### config.mk
export PLATFORM = asap7
export DESIGN_NAME = mem_stage
export DESIGN_NICKNAME = d
export VERILOG_FILES = /design/src/rtl/mem_stage.sv
export SDC_FILE = /design/constraint.sdc
export NUM_CORES = 1
export LEC_CHECK = 0
export BUFFER_PORTS_ARGS = -buffer_cell BUFx2_ASAP7_75t_R
export CAP_MARGIN = 20
export CORE_ASPECT_RATIO = 1.2
export CORE_UTILIZATION = 45
export CORNER = BC
export CTS_CLUSTER_DIAMETER = 10
export CTS_CLUSTER_SIZE = 28
export DETAILED_ROUTE_END_ITERATION = 16
export PLACE_DENSITY = 0.88
export SYNTH_ARGS = -nofsm -noshare
export SYNTH_HDL_FRONTEND = slang
export SYNTH_SLANG_ARGS = --single-unit
### constraint.sdc
# times in ps, capacitances in fF
create_clock -name clk -period 165 [get_ports clk]
set_input_delay 33 -clock clk [delete_from_list [all_inputs] [get_ports clk]]
set_output_delay 33 -clock clk [all_outputs]
set_load 0.5 [all_outputs]
### src/rtl/mem_stage.sv
// mem_stage: pipeline MEM stage with a handshaked data-memory access FSM, write-back feed and forwarding.
module mem_stage (
    input  logic        clk,
    input  logic        rst,
    input  logic        stall_in,
    input  logic        flush,
    input  logic [6:0]  WB_in,
    input  logic [1:0]  M_in,
    input  logic [15:0] PCret_in,
    input  logic [15:0] ALU_in,
    input  logic [15:0] StoreData_in,
    output logic        mem_req,
    output logic        mem_we,
    output logic [15:0] mem_addr,
    output logic [15:0] mem_wdata,
    input  logic [15:0] mem_rdata,
    input  logic        mem_ready,
    output logic [6:0]  WB_out,
    output logic [15:0] PCret_out,
    output logic [15:0] ALU_out,
    output logic [15:0] MemData_out,
    output logic        mem_busy,
    output logic        fwd_regwrite,
    output logic [3:0]  fwd_addr,
    output logic [15:0] fwd_data
);
    typedef enum logic [1:0] {IDLE, ACCESS, DONE} state_t;
    state_t state, state_n;
    logic [6:0] WB_r, wb_ld;
    logic [1:0] M_r, m_ld;
    logic [15:0] PC_r, ALU_r, SD_r, MD_r;
    logic sent, advance, wb_live;
    always_comb begin
        advance = !stall_in && !mem_busy;
        wb_ld = flush ? 7'h0 : WB_in;
        m_ld = flush ? 2'b0 : M_in;
        state_n = state;
        if (advance)
            state_n = |m_ld ? ACCESS : IDLE;
        else if (state == ACCESS && mem_ready)
            state_n = DONE;
    end
    always_ff @(posedge clk or posedge rst) begin
        if (rst)
            state <= IDLE;
        else
            state <= state_n;
    end
    always_ff @(posedge clk or posedge rst) begin
        if (rst) begin
            WB_r <= '0;
            M_r <= '0;
            PC_r <= '0;
            ALU_r <= '0;
            SD_r <= '0;
            MD_r <= '0;
            sent <= 1'b0;
        end else if (advance) begin
            WB_r <= wb_ld;
            M_r <= m_ld;
            PC_r <= PCret_in;
            ALU_r <= ALU_in;
            SD_r <= StoreData_in;
            sent <= 1'b0;
        end else begin
            if (state == ACCESS && mem_ready && M_r[0])
                MD_r <= mem_rdata;
            // a held instruction reaches write-back only once
            if (wb_live)
                sent <= 1'b1;
        end
    end
    always_comb begin
        mem_busy = state == ACCESS;
        mem_req = mem_busy;
        mem_we = mem_busy && M_r[1];
        mem_addr = ALU_r;
        mem_wdata = SD_r;
        wb_live = !mem_busy && !sent && |WB_r;
        WB_out = (!mem_busy && !sent) ? WB_r : 7'h0;
        PCret_out = PC_r;
        ALU_out = ALU_r;
        MemData_out = MD_r;
        fwd_regwrite = |WB_r && WB_r[2];
        fwd_addr = |WB_r ? WB_r[6:3] : 4'h0;
        fwd_data = |WB_r ? ALU_r : 16'h0;
    end
endmodule

==> run_results.csv, run 1 <==
group,metric,value,unit
clock_network,htree_levels,3,
global_routing,grt_pass1_vias,5009,
sta,post-route-period-util,139,%
critical_path,critPathBufInv,2,
layout,fillers,632,
detailed_routing,dr.pass1.iters,4,
layout,antenna_cells,0,
detailed_routing,wl_per_cell,1.88,um
yosys,synth.distinct_cells,24,
die,placementRows,46,
yosys,syn-cell-area,59.9,um^2
detailed_routing,via_count,5021,
clock_network,worstSkewPairLatency,46,ps
sta,drv_slew,0,
layout,drive_above_1_share,50.2,%
critical_path,r2r_cells,5,
die,io_pins,189,
yosys,yosys-top-cells-area,"DFFASRHQNx1 48%, OA211x2 9.5%, AOI21x1 9.3%",
die,fp.dieH,14.6,um
global_routing,grt.overflow.total,0,
critical_path,rrSetupSlack,5,ps
critical_path,crit_path_end_kind,"output pin",
sta,worstMarginPinSlew,78.1,ps
placed_design,io_buffers,188,
clock_network,clock_sinks,76,
yosys,synthFlopType,"DFFASRHQNx1",
sta,final-setup-viol-count,30,
die,die_x,12.5,um
critical_path,worstPathRequired,132,ps
layout,fin_nets,792,
sta,grt_setup_unrepaired,"true",
layout,layout_common_cells,"139 x BUFx2, 119 x INVx1, 84 x BUFx3",
yosys,synth_seq_cells,76,
run_status,status,"finished with violations",
sta,fin_crit,230,ps
sta,hold_violations,0,
global_routing,grt_max_degree,46,
critical_path,crit_chain,"AND4x1 -> AND4x2 -> BUFx6f -> NOR2x1 -> BUFx3",
yosys,yosysSeqAreaShare,48.1,%
sta,max_slew_margin,75.6,%
clock_network,cts_tree,"done",
clock_network,holdBufCountCts,0,
critical_path,cp_slowest_cell,"DFFASRHQNx1",
critical_path,reg2reg_from,"state[0]",
yosys,yosys_warnings,1,
hold_path,hold_class,"in -> async",
pwr,powerDensity,51900,nW/um^2
critical_path,cpLargestDelayFamily,"simple AND/OR/NAND/NOR gates",
job,drv_cap,0,
placed_design,place_area,78.0,um^2
yosys,yosys.area.top_type,"DFFASRHQNx1",
clock_network,cts-buffers-inserted,9,
yosys,async_reset_ff_share,100,%
die,start_util,46.0,%
detailed_routing,wirelength,1530,um
global_routing,grt_usage,9.84,%
critical_path,worstPathArrival,197,ps
global_routing,grt_pass1_wl,2340,um
yosys,synth_top_cell_area_share,48.1,%
detailed_routing,drtIter0Drc,135,
layout,fin_util,64.9,%
critical_path,cp_max_fo,6,
sta,fmax,4.36,GHz
layout,design_area,84.5,um^2
critical_path,crit_type,"reg -> out",
critical_path,cp-start-kind,"flop",
clock_network,root_buffer,"BUFx4",
sta,final.setup.worst_slack,-64.5,ps
sta,fin_worst_skew,2.09,ps
critical_path,max_stage_delay,45,ps
detailed_routing,drc_errors,0,
detailed_routing,viasPerCell,6.19,
die,dieArea,183,um^2
clock_network,cts_max_path_buffers,2,
die,core-area,130,um^2
yosys,netlist_instances,442,
run_status,failed_checks,"setup timing",
placed_design,place.gp.congestion,0.577,
critical_path,r2r-end,"ALU_out[9]",
yosys,syn_area_per_cell,0.136,um^2
pwr,ir_worst_vdd,20.9,mV
layout,area_growth,41.0,%
detailed_routing,antenna_left,0,
pwr,leakage,0.0427,uW
clock_network,clk_pin_slew,17,ps
layout,layout_commonest_cell,"BUFx2",
placed_design,hpwlAfterDp,1130,um
[state kept, by name, summed over array words and instances (netlist names)]
name and flops:
ALU_out 16, M_r 2, MemData_out 16, PCret_out 16
WB_r 7, mem_wdata 16, sent 1, state 2
[synthesized netlist by cell type, drive strengths merged, types with 2 or more instances]
| master | n |
|---|---|
| DFFASRHQN | 76 |
| NOR2 | 23 |
| AND3 | 2 |
| AOI21 | 48 |
| INV | 127 |
| OR5 | 16 |
| OA21 | 27 |
| OAI21 | 2 |
| AO221 | 9 |
| AND4 | 3 |
| OA211 | 49 |
| BUF | 54 |
[metrics by stage]
stage	hold WS, ps	cells	TNS (ps)	setup slack (ps)	power (uW)
2_1_floorplan	38.0	517	-24.1	-2.41	2780
3_3_place_gp	39.1	770	-172	-13.4	3460
3_5_place_dp	39.4	770	-203	-15.5	3500
4_1_cts	5.64	800	-1222	-62.9	4190
5_1_grt	2.40	811	-1522	-70.0	4540
6_report	4.55	811	-1264	-64.5	4390
[logic make-up (layout without fill, tap and decap cells)]
| family | count (synthesis) | in the layout | synth area share, % |
|---|---|---|---|
| AOI/OAI and AO/OA | 137 | 137 | 26.5 |
| buffers and inverters | 181 | 383 | 16.6 |
| DFF | 76 | 76 | 48.1 |
| other | 1 | 76 | 0.0730 |
| and+or+nand+nor | 47 | 47 | 8.69 |
[worst max-delay path by stage]
stage	slack, ps	start	cells past startpoint	end
final	-65	WB_r[4]	5	fwd_data[1]
after global routing	-70	WB_r[4]	5	fwd_data[1]
after CTS	-63	WB_r[4]	5	fwd_data[10]
after detailed placement	-16	WB_r[4]	5	fwd_data[2]
after global placement	-13	WB_r[4]	5	fwd_data[1]
after floorplan	-2	WB_r[4]	5	fwd_data[10]
[worst min-delay path, delay by kind of cell]
| kind | cells | cell delay [ps] |
|---|---|---|
| buf+inv | 3 | 41 |
[what timing repair did]
action,CTS,global route
endpoints found under the setup margin,39,123
pin swaps,2,18
cloned,2,4
setup buffers,13,11
gates resized for setup,42,53
[per-layer routing]
layer	up-vias	global-route usage, %	wire length, um
M7	-	0	0
M6	0	0	0
M5	0	3.77	80
M4	98	3.81	188
M3	390	20.5	786
M2	2656	20.1	471
M1	1877	-	-
[report_power, final]
group	internal [uW]	switching, uW	total (uW)
combinational	1320	1010	2330
clock	280	238	518
sequential	1250	291	1540
total	2850	1540	4390
[area by class of cell]
| cell class | instances | area, um^2 | share of cell area [%] |
|---|---|---|---|
| Clock buffer | 14 | 1.81 | 2.14 |
| Multi-Input combinational cell | 184 | 21.6 | 25.6 |
| Inverter | 127 | 5.69 | 6.73 |
| Timing Repair Buffer | 240 | 20.4 | 24.1 |
| Tie cell | 76 | 3.32 | 3.94 |
| Sequential cell | 76 | 28.8 | 34.1 |
| Tap cell | 92 | 2.68 | 3.18 |
| Clock inverter | 2 | 0.160 | 0.190 |
Power figures use the tool's default switching activity.
==> inputs of run 2 (changes only) <==
Settings changed: REMOVE_ABC_BUFFERS from default to 1.
==> run_results.csv, run 2 (synthesized netlist as in run 1, its figures left out) <==
group,metric,value,unit
run_status,status,"finished with violations",
run_status,failed_checks,"setup timing",
critical_path,crit_path_end_kind,"output pin",
sta,fmax,4.33,GHz
critical_path,cp_max_fo,5,
layout,fin_nets,804,
layout,final_cells,823,
detailed_routing,dr.pass1.iters,4,
placed_design,place_area,77.9,um^2
global_routing,grt_max_degree,38,
die,io_pins,189,
critical_path,crit_chain,"AND4x1 -> AND4x2 -> BUFx6f -> NOR2x2 -> BUFx3",
detailed_routing,drc_errors,0,
critical_path,critPathBufInv,2,
clock_network,cts_tree,"done",
detailed_routing,wl_per_cell,1.87,um
sta,final-setup-viol-count,95,
detailed_routing,wl_m2,462,um
clock_network,root_buffer,"BUFx4",
detailed_routing,via_count,5100,
detailed_routing,wirelength,1540,um
global_routing,gr-max-usage-layer,"M3",
sta,fin_tns_setup,-2474,ps
placed_design,dp_slack,-14.3,ps
detailed_routing,m3WireLength,785,um
pwr,powerDensity,52100,nW/um^2
global_routing,grt_usage,9.85,%
pwr,leakage,0.0445,uW
placed_design,hpwlAfterDp,1120,um
placed_design,io_buffers,188,
pwr,ir_worst_vdd,22.0,mV
job,drv_cap,0,
critical_path,path_depth,5,
placed_design,place.gp.congestion,0.566,
clock_network,worstSkewPairLatency,47,ps
clock_network,clock_sinks,76,
sta,max_slew_margin,77.1,%
global_routing,use_m2,19.3,%
global_routing,grt_pass1_vias,4926,
critical_path,crit_type,"reg -> out",
sta,worstMarginPinSlew,73.3,ps
die,start_util,46.0,%
layout,area_growth,43.6,%
sta,drv_slew,0,
clock_network,htree_levels,3,
die,die_x,12.5,um
detailed_routing,viasPerCell,6.20,
layout,fillers,629,
layout,drive_above_1_share,51.2,%
die,placementRows,46,
sta,fin_crit,231,ps
critical_path,r2r_cells,7,
die,fp.dieH,14.6,um
critical_path,cpLargestDelayFamily,"simple AND/OR/NAND/NOR gates",
critical_path,worstPathArrival,198,ps
clock_network,clk_pin_slew,19,ps
global_routing,grt.overflow.total,0,
sta,post-route-period-util,140,%
detailed_routing,drtIter0Drc,123,
global_routing,gr-usage-m4,4.03,%
critical_path,rrSetupSlack,-21,ps
critical_path,max_stage_delay,47,ps
sta,fin_worst_skew,2.77,ps
sta,final.setup.worst_slack,-65.7,ps
placed_design,dpl.cell_count,768,
critical_path,cp_slowest_cell,"DFFASRHQNx1",
detailed_routing,antenna_left,0,
critical_path,cp-start-kind,"flop",
sta,hold_violations,0,
sta,grt_setup_unrepaired,"true",
die,dieArea,183,um^2
hold_path,hold_class,"in -> async",
detailed_routing,route.m4.wl,191,um
die,core-area,130,um^2
layout,layout_commonest_cell,"BUFx2",
layout,layout_common_cells,"136 x BUFx2, 119 x INVx1, 92 x BUFx3",
critical_path,worstPathRequired,132,ps
pwr,power,4480,uW
global_routing,grt_util_m3,20.5,%
clock_network,cts-buffers-inserted,9,
global_routing,grt_pass1_wl,2320,um
layout,antenna_cells,0,
layout,design_area,86.1,um^2
clock_network,cts_max_path_buffers,2,
run 2: timing repair:
item	CTS	global route
endpoints found under the hold margin	10	0
pin swaps	8	9
resized for setup	49	51
hold buffers	1	0
cloned	3	4
setup buffers	15	18
setup endpoints to repair	39	127
run 2: through the flow:
step | utilization, % | hold slack [ps]
final | 66.1 | 3.30
after global routing | 66.1 | 1.81
after CTS | 63.7 | 2.26
after detailed placement | 59.9 | 39.3
after global placement | 59.9 | 39.1
after floorplan | - | 38.0
run 2: area by class of cell:
| type | count | area (um^2) | area share, % |
|---|---|---|---|
| sequential | 76 | 28.8 | 33.5 |
| multi-input combinational | 184 | 21.7 | 25.2 |
| timing repair buffer | 252 | 21.9 | 25.4 |
| tap | 92 | 2.68 | 3.12 |
| inverter | 127 | 5.67 | 6.59 |
| clock inverter | 2 | 0.146 | 0.169 |
| clock buffer | 14 | 1.87 | 2.17 |
| tie | 76 | 3.32 | 3.86 |
run 2: routing by layer:
metal,vias up,share of wire (%)
M7,-,0
M6,0,0
M5,0,6.4
M4,104,12
M3,410,51
M2,2685,30
M1,1901,-
run 2: power by group:
group,total [uW],internal [uW],switching (uW)
logic,2400,1390,1020
registers,1550,1250,298
clock network,530,293,237
run 2: worst register-to-register path, stage delays in order (launching register included):
cell	delay, ps
DFFASRHQNx1	57
INVx2	17
BUFx6f	17
BUFx6f	12
AO21x2	22
BUFx3	19
BUFx6f	18
AOI21x1	10
run 2: path summary, 6_finish.rpt:
kind | from | endpoint
setup / recovery | WB_r[4] | fwd_data[2]
hold / removal | rst | PCret_out[10]
setup reg to reg | state[0] | ALU_out[15]
hold reg to reg | PCret_out[12] | PCret_out[12]
max in group asynchronous | rst | ALU_out[3]
min in group clk | StoreData_in[0] | mem_wdata[0]
==> inputs of run 3 (changes only) <==
Settings changed: ABC_CLOCK_PERIOD_IN_PS from default to 165, SKIP_LAST_GASP from default to 1.
==> run_results.csv, run 3 (synthesized netlist as in run 1, its figures left out) <==
group,metric,value,unit
run_status,status,"finished with violations",
run_status,failed_checks,"setup timing",
pwr,ir_worst_vdd,23.2,mV
critical_path,crit_path_end_kind,"output pin",
global_routing,grt_usage,9.87,%
critical_path,worstPathRequired,132,ps
layout,fin_nets,807,
sta,fin_tns_setup,-2496,ps
critical_path,startpoint,"WB_r[4]",
placed_design,place.gp.congestion,0.566,
layout,final_cells,826,
clock_network,worstSkewPairLatency,46,ps
critical_path,cp_slowest_cell,"DFFASRHQNx1",
layout,layout_common_cells,"139 x BUFx2, 119 x INVx1, 90 x BUFx3",
pwr,powerDensity,52100,nW/um^2
critical_path,crit_chain,"AND4x1 -> AND4x2 -> BUFx6f -> NOR2x2 -> BUFx3",
die,core-area,130,um^2
detailed_routing,drc_errors,0,
clock_network,cts_max_path_buffers,2,
sta,fmax,4.34,GHz
sta,max_slew_margin,72.8,%
sta,grt_setup_unrepaired,"true",
detailed_routing,wirelength,1550,um
detailed_routing,via_count,5121,
detailed_routing,dr.pass1.iters,4,
die,placementRows,46,
layout,seqCellArea,28.8,um^2
job,drv_cap,0,
layout,multi_input_area,21.6,um^2
sta,fin_worst_skew,2.88,ps
sta,final-setup-viol-count,93,
global_routing,grt.overflow.total,0,
die,fp.dieH,14.6,um
global_routing,grt_pass1_vias,4933,
die,die_x,12.5,um
die,start_util,46.0,%
clock_network,clk_pin_slew,18,ps
layout,area_growth,44.5,%
global_routing,grt_pass1_wl,2320,um
placed_design,dpl.cell_count,768,
critical_path,rrSetupSlack,-25,ps
hold_path,hold_class,"in -> async",
die,dieArea,183,um^2
critical_path,cp-start-kind,"flop",
critical_path,cp_max_fo,5,
layout,fillers,626,
die,io_pins,189,
critical_path,crit_end,"fwd_data[11]",
clock_network,htree_levels,3,
critical_path,reg2reg_from,"state[0]",
placed_design,dp_slack,-14.3,ps
detailed_routing,wl_per_cell,1.88,um
critical_path,crit_type,"reg -> out",
sta,drv_slew,0,
placed_design,hpwlAfterDp,1120,um
sta,worstMarginPinSlew,87.1,ps
critical_path,r2r-end,"ALU_out[9]",
sta,post-route-period-util,140,%
detailed_routing,antenna_left,0,
placed_design,place_area,77.9,um^2
critical_path,worstPathArrival,197,ps
pwr,leakage,0.0452,uW
layout,layout_commonest_cell,"BUFx2",
layout,antenna_cells,0,
layout,drive_above_1_share,51.2,%
clock_network,cts-buffers-inserted,9,
clock_network,clock_sinks,76,
critical_path,r2r_cells,8,
global_routing,grt_max_degree,38,
clock_network,root_buffer,"BUFx4",
detailed_routing,viasPerCell,6.20,
clock_network,cts_tree,"done",
detailed_routing,drtIter0Drc,145,
layout,design_area,86.6,um^2
critical_path,max_stage_delay,46,ps
placed_design,io_buffers,188,
sta,final.setup.worst_slack,-65.3,ps
sta,hold_violations,0,
sta,fin_crit,230,ps
[run 3: changes by cell type in the layout (fill, tap and decap cells not counted), sizes merged]
| cell | before | now |
|---|---|---|
| BUF | 266 | 269 |
[run 3: critical path: cells and delay by family (launching register included)]
family | cells | cell delay [ps]
AND/OR/NAND/NOR | 3 | 67
flip-flops | 1 | 46
buffers and inverters | 2 | 33
[run 3: power breakdown]
| group | total, uW | leakage, uW | internal [uW] | switching, uW |
|---|---|---|---|---|
| combinational | 2430 | 0.0343 | 1410 | 1020 |
| clock | 528 | 0.00166 | 293 | 235 |
| sequential | 1550 | 0.00928 | 1250 | 298 |
| total | 4510 | 0.0452 | 2950 | 1560 |
[run 3: metal layers]
layer	track usage [%]	up-vias	wire length [um]
M1	-	1907	-
M2	19.3	2679	456
M3	20.5	429	804
M4	4.06	106	185
M5	4.47	0	102
M6	0	0	0
M7	0	-	0
[run 3: worst min-delay path by stage]
stage,from,endpoint,cells past startpoint
3_5_place_dp,PCret_out[12],PCret_out[12],1
3_3_place_gp,PCret_out[6],PCret_out[6],1
4_1_cts,rst,PCret_out[10],3
5_1_grt,rst,mem_wdata[8],3
6_report,rst,PCret_out[10],3
2_1_floorplan,mem_wdata[0],mem_wdata[0],1
[run 3: area by class of cell]
class | count | area share, %
Tap cell | 92 | 3.10
Tie cell | 76 | 3.84
Clock buffer | 14 | 2.16
Multi-Input combinational cell | 184 | 25.0
Inverter | 127 | 6.55
Sequential cell | 76 | 33.3
Timing Repair Buffer | 255 | 25.9
Clock inverter | 2 | 0.168
[run 3: repair_timing]
action,CTS,global route
endpoints found under the setup margin,39,127
gates cloned,3,4
endpoints found under the hold margin,10,0
hold buffers,1,0
resized for setup,41,59
setup buffers,15,22
pin swaps,4,4
[run 3: metrics by stage]
stage,util [%],hold slack (ps),total power (uW)
after floorplan,-,38.0,2610
after global placement,59.9,39.1,3450
after detailed placement,59.9,39.3,3490
after CTS,63.6,2.26,4230
after global routing,66.6,2.10,4660
final,66.6,4.09,4510
